<file path="src/rtl/ll_pkg.sv">
// Shared types and constants for the linked-list op sequencer.
// Contents: opcode and FSM state enums, default pool geometry, pointer type
// for the default geometry, and a NULL-pointer helper usable at any width.
package ll_pkg;

    // Opcode encoding as presented on op_code.
    typedef enum logic [1:0] {
        OP_PUSH  = 2'b00,
        OP_POP   = 2'b01,
        OP_PEEK  = 2'b10,
        OP_CLEAR = 2'b11
    } op_t;

    typedef enum logic [1:0] {
        S_IDLE = 2'b00,
        S_EXEC = 2'b01,
        S_WALK = 2'b10,
        S_DONE = 2'b11
    } state_t;

    localparam int unsigned LL_DATA_W = 8;
    localparam int unsigned LL_DEPTH  = 8;
    localparam int unsigned LL_PTR_W  = $clog2(LL_DEPTH);

    // Node pointer: PTR_W index bits plus a NULL flag in the MSB.
    typedef logic [LL_PTR_W:0] ptr_t;

    localparam ptr_t PTR_NULL = ptr_t'(1 << LL_PTR_W);

    // NULL pointer for an arbitrary index width: only the flag bit set.
    function automatic logic [31:0] null_ptr(input int unsigned ptr_w);
        return 32'(1) << ptr_w;
    endfunction

endpackage

</file>
<file path="src/rtl/ll_op_sequencer_if.sv">
// Command/response bundle between the pulse-generator stage and the
// linked-list op sequencer.
//   master: drives op_start/op_code/op_data/op_index, observes status
//   slave : the sequencer; drives busy/done/err/rd_data/count/empty/full
interface ll_op_sequencer_if #(
    parameter int unsigned DATA_W = 8,
    parameter int unsigned PTR_W  = 3
);
    logic              op_start;
    logic [1:0]        op_code;
    logic [DATA_W-1:0] op_data;
    logic [PTR_W-1:0]  op_index;

    logic              busy;
    logic              done;
    logic              err;
    logic [DATA_W-1:0] rd_data;
    logic [PTR_W:0]    count;
    logic              empty;
    logic              full;

    modport master (
        output op_start, op_code, op_data, op_index,
        input  busy, done, err, rd_data, count, empty, full
    );

    modport slave (
        input  op_start, op_code, op_data, op_index,
        output busy, done, err, rd_data, count, empty, full
    );
endinterface

</file>
<file path="src/rtl/ll_node_pool.sv">
// Register-based node pool: payload array and next-pointer array.
// Ports:
//   clk                         clock
//   init                        bulk re-init of next pointers into one free chain
//   data_we/data_waddr/data_wdata  payload write port
//   next_we/next_waddr/next_wdata  next-pointer write port
//   ra_addr -> ra_data, ra_next    async read port A (payload + next)
//   rb_addr -> rb_next             async read port B (next only)
module ll_node_pool
    import ll_pkg::*;
#(
    parameter int unsigned DATA_W = LL_DATA_W,
    parameter int unsigned DEPTH  = LL_DEPTH,
    parameter int unsigned PTR_W  = $clog2(DEPTH)
) (
    input  logic              clk,
    input  logic              init,
    input  logic              data_we,
    input  logic [PTR_W-1:0]  data_waddr,
    input  logic [DATA_W-1:0] data_wdata,
    input  logic              next_we,
    input  logic [PTR_W-1:0]  next_waddr,
    input  logic [PTR_W:0]    next_wdata,
    input  logic [PTR_W-1:0]  ra_addr,
    output logic [DATA_W-1:0] ra_data,
    output logic [PTR_W:0]    ra_next,
    input  logic [PTR_W-1:0]  rb_addr,
    output logic [PTR_W:0]    rb_next
);
    localparam int unsigned NP_W = PTR_W + 1;
    localparam logic [NP_W-1:0] NULL_P = NP_W'(null_ptr(PTR_W));

    logic [DATA_W-1:0] data_mem [DEPTH];
    logic [NP_W-1:0]   next_mem [DEPTH];

    // Payload storage carries no reset; only live nodes are ever read.
    always_ff @(posedge clk) begin
        if (data_we) begin
            data_mem[data_waddr] <= data_wdata;
        end
    end

    // Init threads every node into the free chain 0 -> 1 -> ... -> NULL.
    always_ff @(posedge clk) begin
        if (init) begin
            for (int unsigned i = 0; i < DEPTH; i++) begin
                next_mem[PTR_W'(i)] <= (i == DEPTH - 1) ? NULL_P : NP_W'(i + 1);
            end
        end else if (next_we) begin
            next_mem[next_waddr] <= next_wdata;
        end
    end

    assign ra_data = data_mem[ra_addr];
    assign ra_next = next_mem[ra_addr];
    assign rb_next = next_mem[rb_addr];

endmodule

</file>
<file path="src/rtl/ll_op_sequencer.sv">
// Single-command linked-list engine: one PUSH/POP/PEEK/CLEAR per op_start
// pulse, on a register-based node pool, finishing with a one-cycle done.
// Ports:
//   clk    clock
//   reset  synchronous active-high reset (also re-initialises the pool)
//   bus    slave side of ll_op_sequencer_if (command in, status/result out)
module ll_op_sequencer
    import ll_pkg::*;
#(
    parameter int unsigned DATA_W = LL_DATA_W,
    parameter int unsigned DEPTH  = LL_DEPTH
) (
    input  logic             clk,
    input  logic             reset,
    ll_op_sequencer_if.slave bus
);
    localparam int unsigned PTR_W = $clog2(DEPTH);
    localparam int unsigned NP_W  = PTR_W + 1;
    localparam logic [NP_W-1:0] NULL_P = NP_W'(null_ptr(PTR_W));

    state_t            state;
    op_t               op_q;
    logic [DATA_W-1:0] data_q;
    logic [PTR_W-1:0]  index_q;
    logic [NP_W-1:0]   head;
    logic [NP_W-1:0]   free_head;
    logic [NP_W-1:0]   count_q;
    logic [PTR_W-1:0]  cur;
    logic [PTR_W-1:0]  rem;
    logic              busy_q;
    logic              done_q;
    logic              err_q;
    logic [DATA_W-1:0] rd_data_q;
    logic              empty_q;
    logic              full_q;

    logic              op_err;
    logic              pool_init;
    logic              data_we;
    logic              next_we;
    logic [PTR_W-1:0]  next_waddr;
    logic [NP_W-1:0]   next_wdata;
    logic [PTR_W-1:0]  ra_addr;
    logic [DATA_W-1:0] pa_data;
    logic [NP_W-1:0]   pa_next;
    logic [NP_W-1:0]   pb_next;

    ll_node_pool #(
        .DATA_W (DATA_W),
        .DEPTH  (DEPTH),
        .PTR_W  (PTR_W)
    ) u_pool (
        .clk        (clk),
        .init       (pool_init),
        .data_we    (data_we),
        .data_waddr (free_head[PTR_W-1:0]),
        .data_wdata (data_q),
        .next_we    (next_we),
        .next_waddr (next_waddr),
        .next_wdata (next_wdata),
        .ra_addr    (ra_addr),
        .ra_data    (pa_data),
        .ra_next    (pa_next),
        .rb_addr    (free_head[PTR_W-1:0]),
        .rb_next    (pb_next)
    );

    // Rejection check for the latched op, evaluated against current status.
    always_comb begin
        op_err = 1'b0;
        case (op_q)
            OP_PUSH: op_err = full_q;
            OP_POP:  op_err = empty_q;
            OP_PEEK: op_err = ({1'b0, index_q} >= count_q);
            default: op_err = 1'b0;
        endcase
    end

    // Pool write strobes; only a successful EXEC touches the pool.
    always_comb begin
        pool_init  = reset;
        data_we    = 1'b0;
        next_we    = 1'b0;
        next_waddr = free_head[PTR_W-1:0];
        next_wdata = head;
        ra_addr    = (state == S_WALK) ? cur : head[PTR_W-1:0];
        if (state == S_EXEC && !op_err) begin
            case (op_q)
                OP_PUSH: begin
                    data_we = 1'b1;
                    next_we = 1'b1;
                end
                OP_POP: begin
                    // Popped node rejoins the front of the free chain.
                    next_we    = 1'b1;
                    next_waddr = head[PTR_W-1:0];
                    next_wdata = free_head;
                end
                OP_CLEAR: pool_init = 1'b1;
                default: ;
            endcase
        end
    end

    // Sequencer FSM, list registers and all registered status outputs.
    always_ff @(posedge clk) begin
        if (reset) begin
            state     <= S_IDLE;
            op_q      <= OP_PUSH;
            data_q    <= '0;
            index_q   <= '0;
            head      <= NULL_P;
            free_head <= '0;
            count_q   <= '0;
            cur       <= '0;
            rem       <= '0;
            busy_q    <= 1'b0;
            done_q    <= 1'b0;
            err_q     <= 1'b0;
            rd_data_q <= '0;
            empty_q   <= 1'b1;
            full_q    <= 1'b0;
        end else begin
            done_q <= 1'b0;
            case (state)
                S_IDLE: begin
                    if (bus.op_start) begin
                        op_q    <= op_t'(bus.op_code);
                        data_q  <= bus.op_data;
                        index_q <= bus.op_index;
                        err_q   <= 1'b0;
                        busy_q  <= 1'b1;
                        state   <= S_EXEC;
                    end
                end
                S_EXEC: begin
                    if (op_err || op_q != OP_PEEK) begin
                        state  <= S_DONE;
                        done_q <= 1'b1;
                    end
                    if (op_err) begin
                        err_q <= 1'b1;
                    end else begin
                        case (op_q)
                            OP_PUSH: begin
                                head      <= free_head;
                                free_head <= pb_next;
                                count_q   <= count_q + NP_W'(1);
                                empty_q   <= 1'b0;
                                full_q    <= (count_q == NP_W'(DEPTH - 1));
                            end
                            OP_POP: begin
                                rd_data_q <= pa_data;
                                head      <= pa_next;
                                free_head <= head;
                                count_q   <= count_q - NP_W'(1);
                                empty_q   <= (count_q == NP_W'(1));
                                full_q    <= 1'b0;
                            end
                            OP_PEEK: begin
                                cur   <= head[PTR_W-1:0];
                                rem   <= index_q;
                                state <= S_WALK;
                            end
                            OP_CLEAR: begin
                                head      <= NULL_P;
                                free_head <= '0;
                                count_q   <= '0;
                                rd_data_q <= '0;
                                empty_q   <= 1'b1;
                                full_q    <= 1'b0;
                            end
                            default: ;
                        endcase
                    end
                end
                S_WALK: begin
                    // One hop per cycle; index was bounds-checked in EXEC.
                    if (rem == '0) begin
                        rd_data_q <= pa_data;
                        done_q    <= 1'b1;
                        state     <= S_DONE;
                    end else begin
                        cur <= pa_next[PTR_W-1:0];
                        rem <= rem - PTR_W'(1);
                    end
                end
                S_DONE: begin
                    busy_q <= 1'b0;
                    state  <= S_IDLE;
                end
                default: begin
                    busy_q <= 1'b0;
                    state  <= S_IDLE;
                end
            endcase
        end
    end

    assign bus.busy    = busy_q;
    assign bus.done    = done_q;
    assign bus.err     = err_q;
    assign bus.rd_data = rd_data_q;
    assign bus.count   = count_q;
    assign bus.empty   = empty_q;
    assign bus.full    = full_q;

endmodule

</file>
<file path="src/flat_wrapper.sv">
// flat-port wrapper written by rule: the top's interface ports become plain ports
module ll_op_sequencer_flat import ll_pkg::*;
#(
    parameter int unsigned DATA_W = LL_DATA_W,
    parameter int unsigned DEPTH  = LL_DEPTH
)
  (clk, reset, bus_op_start, bus_op_code, bus_op_data, bus_op_index, bus_busy, bus_done, bus_err, bus_rd_data, bus_count, bus_empty, bus_full);
  ll_op_sequencer_if #(.DATA_W(DATA_W), .PTR_W(3)) bus_i ();
  input  logic clk;
  input  logic reset;
  input wire logic [$bits(bus_i.op_start)-1:0] bus_op_start;
  input wire logic [$bits(bus_i.op_code)-1:0] bus_op_code;
  input wire logic [$bits(bus_i.op_data)-1:0] bus_op_data;
  input wire logic [$bits(bus_i.op_index)-1:0] bus_op_index;
  output wire logic [$bits(bus_i.busy)-1:0] bus_busy;
  output wire logic [$bits(bus_i.done)-1:0] bus_done;
  output wire logic [$bits(bus_i.err)-1:0] bus_err;
  output wire logic [$bits(bus_i.rd_data)-1:0] bus_rd_data;
  output wire logic [$bits(bus_i.count)-1:0] bus_count;
  output wire logic [$bits(bus_i.empty)-1:0] bus_empty;
  output wire logic [$bits(bus_i.full)-1:0] bus_full;
  assign bus_i.op_start = bus_op_start;
  assign bus_i.op_code = bus_op_code;
  assign bus_i.op_data = bus_op_data;
  assign bus_i.op_index = bus_op_index;
  assign bus_busy = bus_i.busy;
  assign bus_done = bus_i.done;
  assign bus_err = bus_i.err;
  assign bus_rd_data = bus_i.rd_data;
  assign bus_count = bus_i.count;
  assign bus_empty = bus_i.empty;
  assign bus_full = bus_i.full;
  ll_op_sequencer #(.DATA_W(DATA_W), .DEPTH(DEPTH)) u_core (.clk(clk), .reset(reset), .bus(bus_i));
endmodule
</file>
<file path="config.mk">
export PLATFORM = asap7
export DESIGN_NAME = ll_op_sequencer_flat
export DESIGN_NICKNAME = d
export VERILOG_FILES = /design/src/rtl/ll_pkg.sv /design/src/rtl/ll_op_sequencer_if.sv /design/src/rtl/ll_node_pool.sv /design/src/rtl/ll_op_sequencer.sv /design/src/flat_wrapper.sv
export SDC_FILE = /design/constraint.sdc
export NUM_CORES = 1
export LEC_CHECK = 0
export BUFFER_PORTS_ARGS = -buffer_cell BUFx2_ASAP7_75t_R
export CAP_MARGIN = 5
export CELL_PAD_IN_SITES_DETAIL_PLACEMENT = 0
export CELL_PAD_IN_SITES_GLOBAL_PLACEMENT = 1
export CORE_MARGIN = 1
export CORE_UTILIZATION = 54
export CORNER = TC
export DETAILED_ROUTE_END_ITERATION = 8
export HOLD_SLACK_MARGIN = 2.0
export PLACE_DENSITY_LB_ADDON = 0.1
export SETUP_SLACK_MARGIN = 50.0
export SLEW_MARGIN = 20
export SYNTH_ARGS = -nofsm -noshare
export SYNTH_HDL_FRONTEND = slang
export SYNTH_SLANG_ARGS = --single-unit
</file>
<file path="constraint.sdc">
# times in ps, capacitances in fF
create_clock -name clk -period 794 [get_ports clk]
set_clock_uncertainty 10 [all_clocks]
set_input_delay 39.7 -clock clk [delete_from_list [all_inputs] [get_ports clk]]
set_output_delay 39.7 -clock clk [all_outputs]
set_load 2 [all_outputs]
</file>
==> Flow_metrics.wiki, run 1 <==
{| class="wikitable"
! Metric !! Value
|-
| Final hold vios || 0
|-
| M2 WL || 890 um
|-
| Portion of synthesized cell area occupied by the leading cell type || 36.4%
|-
| Largest cells by area after synthesis || DFFHQNx1_ASAP7_75t_R (36%), AOI21x1_ASAP7_75t_R (7.1%), AND2x2_ASAP7_75t_R (6.7%), OA211x2_ASAP7_75t_R (5.8%), AND3x1_ASAP7_75t_R (4.8%)
|-
| Max Fanout on Critical Path || 29
|-
| Floorplan die height || 16.1 um
|-
| Area added between synthesis and finish || 7.28%
|-
| Post-Syn Area per Cell || 0.127 um^2
|-
| Number of nets at the end of the flow || ~890
|-
| Global-route wire length before repair || 3810 um
|-
| Number of nets with antenna violations after routing || 0
|-
| Hold Worst Slack || 6.06 ps
|-
| RD Place Congestion || between 0.6 and 0.7
|-
| IR drop worst, VDD || between 2 and 2.5 mV
|-
| Summed instance area of the synthesized netlist || 108 um^2
|-
| Period Utilization, post-route || 64.6%
|-
| Total overflow reported by the global router || 0
|-
| Number of setup violations in the final report || 0
|-
| Worst Hold Path Cells || 3
|-
| Share of layout cells above drive strength 1 || 34.2%
|-
| # resized after CTS || 0
|-
| Flip-flop and latch count after synthesis || between 100 and 150
|-
| DR iter-0 viols || 241
|-
| Data arrival time of the critical path || roughly 580 ps
|-
| Clock Latency Late Sink || around 85 ps
|-
| CP Launch Type || register
|-
| Top-count cell post-synth || DFFHQNx1_ASAP7_75t_R
|-
| Detailed-routed wire length on M3 || 1320 um
|-
| Leakage component of the power || 108 nW
|-
| Mapped Cells || roughly 850
|-
| Slew Viols, Final || 0
|-
| Path class of the lowest-slack min-delay path || in2reg
|-
| Fraction of registers with async set/reset || 0%
|-
| Number of stages on the worst setup path || 7
|-
| Peak per-stage delay on the critical path || 111 ps
|-
| Reg clk slew, reported paths || around 15 ps
|-
| Cts bufs inserted || 17
|-
| Count of pins on the block boundary || 33
|-
| Amount of wire on M4 after detailed routing || 218 um
|-
| Slowest-stage cell, CP || NAND2x1_ASAP7_75t_R
|-
| Primary flip-flop cell chosen by synthesis mapping || DFFHQNx1_ASAP7_75t_R
|-
| Worst slew slack as a fraction of its limit || 26.2%
|-
| Dominant cell type by area after synthesis || DFFHQNx1_ASAP7_75t_R
|-
| Unrepaired setup endpoints after global routing || false
|-
| Buffer depth of the longest clock path || 2
|-
| Share of synthesized area occupied by flip-flops and latches || 36.4%
|-
| DRC Markers || 0
|-
| Starting density of the core || 54.6%
|-
| Peak Freq || 1950 MHz
|-
| Post-route minimum period || 513 ps
|-
| Setup bufs post-CTS || 0
|-
| Unique cell type count in the Yosys netlist || 38
|-
| Run status || finished clean
|-
| Drt wl/cell || approximately 2.5 um
|-
| Crit Path Class || reg2reg
|-
| Area of the placeable core || 198 um^2
|-
| Required time reported for the critical path endpoint || 859 ps
|-
| Measured slew at the worst slew-check pin || 236 ps
|-
| Clock tree from TritonCTS || done
|-
| Number of diodes || 0
|-
| Commonest cells in the netlist || DFFHQNx1_ASAP7_75t_R (135), AND2x2_ASAP7_75t_R (83), INVx1_ASAP7_75t_R (71)
|-
| Vias after detailed routing || 8012
|-
| Number of iterations in the first detailed-routing pass || 4
|-
| Total GRT Usage || between 10% and 20%
|-
| Average vias per placed instance || 8.11
|-
| HPWL after DPL || roughly 1800 um
|-
| Overall Power || 0.826 mW
|-
| Cell repeated most along the worst path || OA211x2_ASAP7_75t_R
|-
| Htree depth || 4
|-
| Worst path bufs/invs || 1
|-
| Setup crit end kind || register
|-
| Clock tree root buffer cell || BUFx4_ASAP7_75t_R
|-
| Accumulated negative setup slack || 0 ps
|-
| Critical path cell sequence || INVx4, AO21x1, NAND2x1, OA211x2, OR4x1, AO221x1, OA211x2
|-
| Via count of the first global-routing pass || roughly 7.3k
|-
| R2R cell count || 7
|-
| Pin count of the biggest net entering global routing || 38
|-
| Number of warning messages in the yosys log || 1
|-
| Full die area || 261 um^2
|-
| Clock sinks || 135
|-
| Number of nets in the synthesized netlist || 870
|-
| Die span in x || 16.1 um
|-
| Number of cell rows || 52
|-
| Number of hold buffers added after cts || 29
|-
| Port-buffer cells || 32
|-
| Largest delay contributor family on the critical path || compound AO/OA/AOI/OAI gates
|-
| Overall routed net length || 2490 um
|-
| Number of max-cap violations || 0
|-
| Power per cell area || 7120 mW/mm^2
|}
logic make-up (layout without fill, tap and decap cells):
family,Yosys count,in the layout,synth area share (%)
buf+inv,140,170,8.31
compound gates,284,284,30.7
flops,135,135,36.4
simple gates,295,295,24.6
final cells by class:
cell class	count	area, um^2
clock inverter	8	0.889
clock buffer	23	4.71
fill	1096	81.9
multi-input combinational	579	59.8
tap	104	3.03
inverter	76	3.48
timing repair buffer	63	4.74
sequential	135	39.4
per-layer routing:
metal | global-route usage [%] | up-vias | part of all wire (%)
M7 | 0 | - | 0
M6 | 0 | 0 | 0
M5 | 2.68 | 0 | 2.5
M4 | 2.55 | 61 | 8.8
M3 | 25.0 | 511 | 53
M2 | 25.4 | 4359 | 36
M1 | - | 3081 | -
worst reg2reg max path: cells and delay by family, from the launching register on:
family	cells	stage delay, ps
AOI/OAI and AO/OA	4	227
and+or+nand+nor	2	161
DFF	1	81
buffers and inverters	1	25
placed cells by master, fill, tap and decap left out, types with 4 or more instances in the layout:
master,count
DFFHQNx1_ASAP7_75t_R,135
AND2x2_ASAP7_75t_R,83
INVx1_ASAP7_75t_R,71
AOI21x1_ASAP7_75t_R,66
BUFx2_ASAP7_75t_R,63
NAND2x1_ASAP7_75t_R,59
AND3x1_ASAP7_75t_R,59
OA211x2_ASAP7_75t_R,54
OA21x2_ASAP7_75t_R,45
AO21x1_ASAP7_75t_R,41
OR3x1_ASAP7_75t_R,39
AO221x1_ASAP7_75t_R,28
NOR2x1_ASAP7_75t_R,21
BUFx10_ASAP7_75t_R,17
AO32x1_ASAP7_75t_R,15
OR4x1_ASAP7_75t_R,11
OAI21x1_ASAP7_75t_R,9
OR2x2_ASAP7_75t_R,8
AOI211x1_ASAP7_75t_R,7
AND4x1_ASAP7_75t_R,6
NOR3x1_ASAP7_75t_R,5
INVx3_ASAP7_75t_R,5
OA33x2_ASAP7_75t_R,4
power by group:
part           leakage (nW)  switching (mW)  internal (mW)
Clock                  7.82          0.0869          0.128
Sequential             29.8          0.0547          0.290
Combinational          70.4           0.136          0.131
flip-flops by register name, indices dropped and copies added, names as in the netlist, named ones only:
signal	count
u_core.cur	3
u_core.u_pool.next_mem	24
u_core.head	3
u_core.rem	3
u_core.state	2
u_core.bus.err	1
u_core.bus.busy	1
u_core.u_pool.data_mem	64
u_core.data_q	8
u_core.bus.full	1
u_core.bus.empty	1
u_core.op_q	2
u_core.bus.done	1
u_core.bus.rd_data	8
u_core.bus.count	4
u_core.free_head	3
u_core.index_q	3
metrics by stage:
stage	util [%]	cell area [um^2]	std cells	setup slack [ps]
6_report	58.6	116	988	281
4_1_cts	58.5	116	986	286
3_3_place_gp	54.6	108	926	299
2_1_floorplan	-	108	854	454
5_1_grt	58.6	116	988	261
3_5_place_dp	54.6	108	926	291
final timing paths:
path                                                    from                      endpoint  slack (ps)
worst max-delay path                         u_core.state[1]                u_core.head[0]         281
worst min register to register  u_core.u_pool.data_mem[2][7]  u_core.u_pool.data_mem[2][7]          42
worst min-delay path                            bus_op_start               u_core.state[0]           6
worst max register to register               u_core.state[1]                u_core.head[0]         281
Note: power is estimated with default switching activity, not from simulation.
==> inputs of run 2 (changes only) <==
CORE_UTILIZATION = 45   (was 54)
clock period = 450 ps   (was 794 ps; I/O delays follow)
==> Flow_metrics.wiki, run 2 (synthesis results as in run 1) <==
{| class="wikitable"
! Metric !! Value
|-
| Run status || finished clean
|-
| Unrepaired setup endpoints after global routing || false
|-
| Commonest non-fill, non-tap cell in the layout || DFFHQNx1_ASAP7_75t_R
|-
| Required time reported for the critical path endpoint || 517 ps (-342 ps)
|-
| Slowest-stage cell, CP || DFFHQNx2_ASAP7_75t_R
|-
| Power share of the clock group || 25.9% (about the same)
|-
| Drt wl/cell || 2.51 um (-0.20%)
|-
| Share of layout cells above drive strength 1 || 37.3% (+3.1 points)
|-
| Switching power total || 0.516 mW (+86%)
|-
| Clock Latency Late Sink || 85 ps (about the same)
|-
| DRC Markers || 0 (unchanged)
|-
| R2R cell count || 7 (unchanged)
|-
| Startpoint of the worst-slack reg-to-reg timing path || u_core.state[1]
|-
| Internal Pwr Total || 0.967 mW (+76%)
|-
| Peak per-stage delay on the critical path || 82 ps (-29 ps)
|-
| Total overflow reported by the global router || 0 (unchanged)
|-
| Data arrival time of the critical path || 455 ps (-124 ps)
|-
| Count of non-filler cells in the finished layout || 1029 (+4.1%)
|-
| Port-buffer cells || 32 (unchanged)
|-
| Top library cells by usage in the layout, fill and taps aside || DFFHQNx1_ASAP7_75t_R (132), AND2x2_ASAP7_75t_R (83), BUFx2_ASAP7_75t_R (77)
|-
| CP Launch Type || register
|-
| Average vias per placed instance || 7.81 (-3.7%)
|-
| Cell repeated most along the worst path || OA211x2_ASAP7_75t_R
|-
| Critical path cell sequence || INVx4, AO21x1, AOI22x1, OA211x2, OR4x1, AO221x1, OA211x2
|-
| Area of the placeable core || 238 um^2 (+20%)
|-
| M2 WL || 985 um (+11%)
|-
| DR iter-0 viols || 236 (-2.1%)
|-
| Global-route wire length before repair || 3980 um (+4.3%)
|-
| Slew Viols, Final || 0 (unchanged)
|-
| Floorplan die height || 17.5 um (+8.4%)
|-
| Accumulated negative setup slack || 0 ps (unchanged)
|-
| Register with the most flip-flops || u_core.u_pool.data_mem
|-
| Post-route minimum period || 388 ps (-125 ps)
|-
| Number of nets at the end of the flow || 918 (+3.4%)
|-
| Leakage component of the power || 112 nW (+3.8%)
|-
| Final hold vios || 0 (unchanged)
|-
| Worst Min Path Start || bus_op_code[0]
|-
| Number of iterations in the first detailed-routing pass || 4 (unchanged)
|-
| Full die area || 306 um^2 (+17%)
|-
| Die span in x || 17.5 um (+8.4%)
|-
| Number of diodes || 0 (unchanged)
|-
| Crit Path Class || reg2reg
|-
| Detailed-routed wire length on M3 || 1350 um (+2.8%)
|-
| Area added between synthesis and finish || 10.8%
|-
| Reg-to-reg endpoint || u_core.head[2]
|-
| Reg clk slew, reported paths || 18 ps (+3 ps)
|-
| Buffer depth of the longest clock path || 2 (unchanged)
|-
| Total GRT Usage || 10.3% (-1.2 points)
|-
| Vias after detailed routing || 8036 (+0.30%)
|-
| Net switching share of the total power || 34.8% (+1.1 points)
|-
| Combinational share of power || 34.3% (+2.0 points)
|-
| Pin count of the biggest net entering global routing || 38 (unchanged)
|-
| HPWL after DPL || 1890 um (+5.3%)
|-
| Period Utilization, post-route || 86.2% (+22 points)
|-
| Peak Freq || 2580 MHz (+32%)
|-
| Flop pwr share || 39.9% (-1.8 points)
|-
| Power per cell area || 12400 mW/mm^2 (+74%)
|-
| Number of flip-flops in the largest register || 64 (unchanged)
|-
| Measured slew at the worst slew-check pin || 198 ps (-38.1 ps)
|-
| Number of nets with antenna violations after routing || 0 (unchanged)
|-
| End point of the most critical hold path || u_core.op_q[0]
|-
| Htree depth || 4 (unchanged)
|-
| Worst slew slack as a fraction of its limit || 38.1% (+12 points)
|-
| Flop2flop setup slack || 62 ps (-219 ps)
|-
| Clock sinks || 135 (unchanged)
|-
| Placed cells || 950 (+2.6%)
|-
| Max Fanout on Critical Path || 14 (-52%)
|-
| Clock tree from TritonCTS || done
|-
| Amount of wire on M4 after detailed routing || 186 um (-15%)
|-
| Overall routed net length || 2580 um (+3.9%)
|-
| Starting density of the core || 45.5% (-9.1 points)
|-
| Number of setup violations in the final report || 0 (unchanged)
|-
| Path class of the lowest-slack min-delay path || in2reg
|-
| Registers with the most flip-flops || u_core.u_pool.data_mem (64), u_core.u_pool.next_mem (24)
|-
| Via count of the first global-routing pass || 7515 (+3.0%)
|-
| Worst Hold Path Cells || 5 (+2)
|-
| Number of cell rows || 57 (+9.6%)
|-
| IR drop worst, VDD || 6.32 mV (+180%)
|-
| Clock tree root buffer cell || BUFx4_ASAP7_75t_R
|-
| Number of max-cap violations || 0 (unchanged)
|-
| Setup crit end kind || register
|-
| Cts bufs inserted || 17 (unchanged)
|-
| RD Place Congestion || 0.571 (-8.9%)
|-
| Count of pins on the block boundary || 33 (unchanged)
|}
==> run 2: cell types whose count changed in the layout (fill, tap and decap cells not counted), sizes merged <==
cell / before / now
BUF: 86 / 113
CKINVDC: 1 / 5
==> run 2: cell type report <==
type,instances,area [um^2]
repair buffers,93,7.13
flip-flops and latches,135,39.4
well taps,114,3.32
inverters,76,3.48
fillers,1262,118
multi-input cells,579,59.9
clock inverters,12,2.27
clock buffers,20,4.21
==> run 2: worst max path at each step <==
stage                                from                    end  slack (ps)  cells after the start
final                     u_core.state[1]         u_core.head[2]          62                      7
after global routing      u_core.state[0]  u_core.bus.rd_data[4]          54                      8
after CTS                 u_core.state[0]  u_core.bus.rd_data[0]          54                      8
after detailed placement  u_core.state[0]  u_core.bus.rd_data[0]          37                      8
after global placement    u_core.state[0]  u_core.bus.rd_data[3]          43                      8
after floorplan            u_core.head[0]         u_core.head[1]         110                      9
==> run 2: metal layers <==
metal  GRT usage (%)  up-vias  part of all wire, %
M7                 0        -                    0
M6                 0        0                    0
M5              2.24        0                  2.3
M4              2.51       66                  7.2
M3              22.5      404                   52
M2              22.6     4424                   38
M1                 -     3142                    -
==> run 2: repair_timing <==
| action | in CTS | in global routing |
|---|---|---|
| hold endpoints to repair | 21 | 0 |
| gates resized for setup | 4 | 4 |
| endpoints found under the setup margin | 18 | 15 |
| hold buffers | 45 | 0 |
| setup buffers | 0 | 0 |
==> run 2: through the flow <==
stage                     total power [mW]  area [um^2]  utilization (%)  hold WS (ps)  setup WS [ps]
after floorplan                       1.04          108                -          31.9            110
after global placement                1.09          109             46.1          41.5           42.9
after detailed placement              1.10          109             46.1          42.1           37.1
after CTS                             1.48          119             50.2          5.66           54.0
after global routing                  1.53          120             50.4          3.96           53.7
final                                 1.48          120             50.4          8.08           62.3
==> run 2: power by group through the flow <==
stage	registers, mW	logic [mW]	clock network [mW]
2_1_floorplan	0.571	0.466	0
3_3_place_gp	0.604	0.491	0
3_5_place_dp	0.604	0.494	0
4_1_cts	0.592	0.506	0.386
5_1_grt	0.597	0.532	0.398
6_report	0.591	0.508	0.383
==> run 2: critical path, delay by kind of cell (launching register included) <==
| kind | cells | cell delay (ps) |
|---|---|---|
| compound gates | 5 | 219 |
| flops | 1 | 82 |
| simple gates | 1 | 42 |
| buf+inv | 1 | 23 |
==> inputs of run 3 (changes only) <==
ABC_AREA = 1   (was default)
==> Flow_metrics.wiki, run 3 <==
{| class="wikitable"
! Metric !! Value
|-
| Run status || finished clean
|-
| Pin count of the biggest net entering global routing || 65 (+71%)
|-
| Register with the most flip-flops || u_core.u_pool.data_mem
|-
| Registers with the most flip-flops || u_core.u_pool.data_mem (64), u_core.u_pool.next_mem (24)
|-
| Crit Path Class || reg2reg
|-
| Full die area || 327 um^2 (+6.7%)
|-
| Switching power total || 0.609 mW (+18%)
|-
| Vias after detailed routing || 7812 (-2.8%)
|-
| Data arrival time of the critical path || 448 ps (-7 ps)
|-
| Amount of wire on M4 after detailed routing || 120 um (-35%)
|-
| Reg clk slew, reported paths || 17 ps (-2 ps)
|-
| Required time reported for the critical path endpoint || 509 ps (-8 ps)
|-
| Drt wl/cell || 2.21 um (-12%)
|-
| Starting density of the core || 45.5% (+0.049 points)
|-
| Flip-flop and latch count after synthesis || 135 (unchanged)
|-
| Overall routed net length || 2440 um (-5.7%)
|-
| Total overflow reported by the global router || 0 (unchanged)
|-
| Measured slew at the worst slew-check pin || 200 ps (+1.44 ps)
|-
| Flop2flop setup slack || 61 ps (about the same)
|-
| Port-buffer cells || 32 (unchanged)
|-
| Worst Hold Path Cells || 5 (unchanged)
|-
| Worst slew slack as a fraction of its limit || 37.6% (-0.45 points)
|-
| Peak per-stage delay on the critical path || 64 ps (-18 ps)
|-
| Period Utilization, post-route || 86.5% (+0.31 points)
|-
| Net switching share of the total power || 36.5% (+1.7 points)
|-
| Unique cell type count in the Yosys netlist || 35 (-7.9%)
|-
| Buffer depth of the longest clock path || 2 (unchanged)
|-
| Unrepaired setup endpoints after global routing || false
|-
| IR drop worst, VDD || 4.58 mV (-27%)
|-
| Critical path cell sequence || BUFx3, AND2x2, NAND2x1, NAND2x1, AOI21x1, BUFx3, AOI21x1, NOR2x1, NAND2x1, OAI21x1, INVx1, AOI21x1
|-
| Total GRT Usage || 9.28% (-1.0 points)
|-
| Power per cell area || 12800 mW/mm^2 (+3.6%)
|-
| Top-count cell post-synth || DFFHQNx1_ASAP7_75t_R
|-
| Number of iterations in the first detailed-routing pass || 4 (unchanged)
|-
| Path class of the lowest-slack min-delay path || in2reg
|-
| HPWL after DPL || 1760 um (-6.9%)
|-
| Clock sinks || 135 (unchanged)
|-
| Internal Pwr Total || 1.06 mW (+9.5%)
|-
| Number of flip-flops in the largest register || 64 (unchanged)
|-
| Largest cells by area after synthesis || DFFHQNx1_ASAP7_75t_R (34%), AOI21x1_ASAP7_75t_R (10%), NOR2x1_ASAP7_75t_R (6.8%), AO21x1_ASAP7_75t_R (6.5%), OA21x2_ASAP7_75t_R (5.4%)
|-
| Area added between synthesis and finish || 11.7%
|-
| Number of nets at the end of the flow || 989 (+7.7%)
|-
| Number of warning messages in the yosys log || 1 (unchanged)
|-
| Count of pins on the block boundary || 33 (unchanged)
|-
| Commonest non-fill, non-tap cell in the layout || DFFHQNx1_ASAP7_75t_R
|-
| CP Launch Type || register
|-
| Primary flip-flop cell chosen by synthesis mapping || DFFHQNx1_ASAP7_75t_R
|-
| Worst Min Path Start || bus_op_data[7]
|-
| Worst path bufs/invs || 3 (+2)
|-
| Dominant cell type by area after synthesis || DFFHQNx1_ASAP7_75t_R
|-
| Number of nets with antenna violations after routing || 0 (unchanged)
|-
| M2 WL || 977 um (-0.81%)
|-
| Slowest-stage cell, CP || DFFHQNx1_ASAP7_75t_R
|-
| Die span in x || 18.1 um (+3.3%)
|-
| Setup crit end kind || register
|-
| Final hold vios || 0 (unchanged)
|-
| Number of setup violations in the final report || 0 (unchanged)
|-
| Commonest cells in the netlist || DFFHQNx1_ASAP7_75t_R (135), AOI21x1_ASAP7_75t_R (100), NOR2x1_ASAP7_75t_R (90)
|-
| Peak Freq || 2570 MHz (-0.36%)
|-
| Fraction of registers with async set/reset || 0% (unchanged)
|-
| Reg-to-reg endpoint || u_core.u_pool.next_mem[4][0]
|-
| Via count of the first global-routing pass || 7406 (-1.5%)
|-
| Number of nets in the synthesized netlist || 911 (+4.7%)
|-
| Portion of synthesized cell area occupied by the leading cell type || 33.8% (-2.6 points)
|-
| Share of layout cells above drive strength 1 || 29.8% (-7.5 points)
|-
| Mapped Cells || 895 (+4.8%)
|-
| Power share of the clock group || 26.1% (+0.2 points)
|-
| Flop pwr share || 35.4% (-4.5 points)
|-
| Htree depth || 4 (unchanged)
|-
| Largest delay contributor family on the critical path || simple AND/OR/NAND/NOR gates
|-
| Leakage component of the power || 118 nW (+4.9%)
|-
| R2R cell count || 12 (+5)
|-
| Share of synthesized area occupied by flip-flops and latches || 33.8% (-2.6 points)
|-
| RD Place Congestion || 0.575 (+0.70%)
|-
| Combinational share of power || 38.5% (+4.2 points)
|-
| Filler cells || 1344 (+6.5%)
|-
| Top library cells by usage in the layout, fill and taps aside || DFFHQNx1_ASAP7_75t_R (132), AOI21x1_ASAP7_75t_R (100), NOR2x1_ASAP7_75t_R (90)
|-
| DRC Markers || 0 (unchanged)
|-
| End point of the most critical hold path || u_core.data_q[7]
|-
| Startpoint of the worst-slack reg-to-reg timing path || u_core.op_q[1]
|-
| Clock tree from TritonCTS || done
|-
| Area of the placeable core || 255 um^2 (+7.5%)
|-
| DR iter-0 viols || 148 (-37%)
|-
| Overall Power || 1.67 mW (+12%)
|-
| Max Fanout on Critical Path || 8 (-6)
|-
| Post-route minimum period || 389 ps (+1.38 ps)
|-
| Summed instance area of the synthesized netlist || 116 um^2 (+7.6%)
|-
| Global-route wire length before repair || 3830 um (-3.5%)
|-
| Slew Viols, Final || 0 (unchanged)
|-
| Clock Latency Late Sink || 85 ps (about the same)
|-
| Cts bufs inserted || 17 (unchanged)
|-
| Floorplan die height || 18.1 um (+3.3%)
|-
| Clock tree root buffer cell || BUFx4_ASAP7_75t_R
|-
| Average vias per placed instance || 7.08 (-9.4%)
|-
| Number of max-cap violations || 0 (unchanged)
|-
| Number of diodes || 0 (unchanged)
|-
| Accumulated negative setup slack || 0 ps (unchanged)
|-
| Number of cell rows || 59 (+3.5%)
|-
| Post-Syn Area per Cell || 0.130 um^2 (+2.7%)
|-
| Detailed-routed wire length on M3 || 1310 um (-3.3%)
|}
-- run 3: cell families (layout without fill, tap and decap cells) --
logic type | Yosys count | after routing | synth area share, %
AO/OA/AOI/OAI | 321 | 321 | 30.4
XOR/XNOR | 3 | 3 | 0.414
AND/OR/NAND/NOR | 285 | 285 | 26.7
buffers and inverters | 151 | 242 | 8.62
flip-flops | 135 | 135 | 33.8
-- run 3: timing repair --
action                                  in CTS  in global routing
endpoints found under the setup margin      39                 39
hold buffers                                55                  0
hold endpoints to repair                    28                  0
setup buffers                                3                  7
gates resized for setup                      4                  6
pin swaps                                    0                  3
-- run 3: cell type report --
| class | count | area (um^2) | area share, % |
|---|---|---|---|
| Clock buffer | 24 | 5.64 | 4.34 |
| Clock inverter | 8 | 0.962 | 0.740 |
| Inverter | 94 | 4.32 | 3.32 |
| Multi-Input combinational cell | 609 | 67.1 | 51.6 |
| Sequential cell | 135 | 39.4 | 30.3 |
| Tap cell | 118 | 3.44 | 2.65 |
| Timing Repair Buffer | 116 | 9.14 | 7.03 |
-- run 3: worst register-to-register path, stage delays in order (launching register included) --
cell,delay (ps)
DFFHQNx1_ASAP7_75t_R,64
BUFx3_ASAP7_75t_R,32
AND2x2_ASAP7_75t_R,25
NAND2x1_ASAP7_75t_R,13
NAND2x1_ASAP7_75t_R,13
AOI21x1_ASAP7_75t_R,49
BUFx3_ASAP7_75t_R,35
AOI21x1_ASAP7_75t_R,10
NOR2x1_ASAP7_75t_R,26
NAND2x1_ASAP7_75t_R,36
OAI21x1_ASAP7_75t_R,26
INVx1_ASAP7_75t_R,18
AOI21x1_ASAP7_75t_R,15
-- run 3: through the flow --
step | setup WS, ps | util (%) | hold slack (ps) | instance area, um^2 | std cells
final | 60.9 | 50.9 | 11.2 | 130 | 1104
after global routing | 49.6 | 50.9 | 7.56 | 130 | 1104
after CTS | 49.1 | 50.6 | 6.97 | 129 | 1097
after detailed placement | 33.3 | 46.3 | 40.1 | 118 | 1007
after global placement | 39.0 | 46.3 | 40.0 | 118 | 1007
after floorplan | 84.5 | - | 23.3 | 116 | 895
-- run 3: how the worst max path moves through the flow --
stage / start / to / slack, ps / cells after the start
global route: u_core.bus.count[2] / u_core.u_pool.next_mem[3][0] / 50 / 12
floorplan: u_core.op_q[1] / u_core.u_pool.data_mem[3][0] / 85 / 10
CTS: u_core.state[1] / u_core.bus.rd_data[5] / 49 / 10
detailed placement: u_core.state[1] / u_core.bus.rd_data[5] / 33 / 9
global placement: u_core.state[1] / u_core.bus.rd_data[4] / 39 / 9
finish: u_core.op_q[1] / u_core.u_pool.next_mem[4][0] / 61 / 12
-- run 3: layer usage --
metal	track usage (%)	vias to the layer above	part of all wire [%]
M1	-	3147	-
M2	20.7	4332	40
M3	20.5	291	54
M4	1.96	42	4.9
M5	1.52	0	1.3
M6	0	0	0
M7	0	-	0
-- run 3: power by group through the flow --
stage	Combinational (mW)	Sequential, mW	Clock, mW
after floorplan	0.570	0.585	0
after global placement	0.615	0.602	0
after detailed placement	0.620	0.603	0
after CTS	0.637	0.591	0.440
after global routing	0.674	0.596	0.450
final	0.642	0.590	0.436
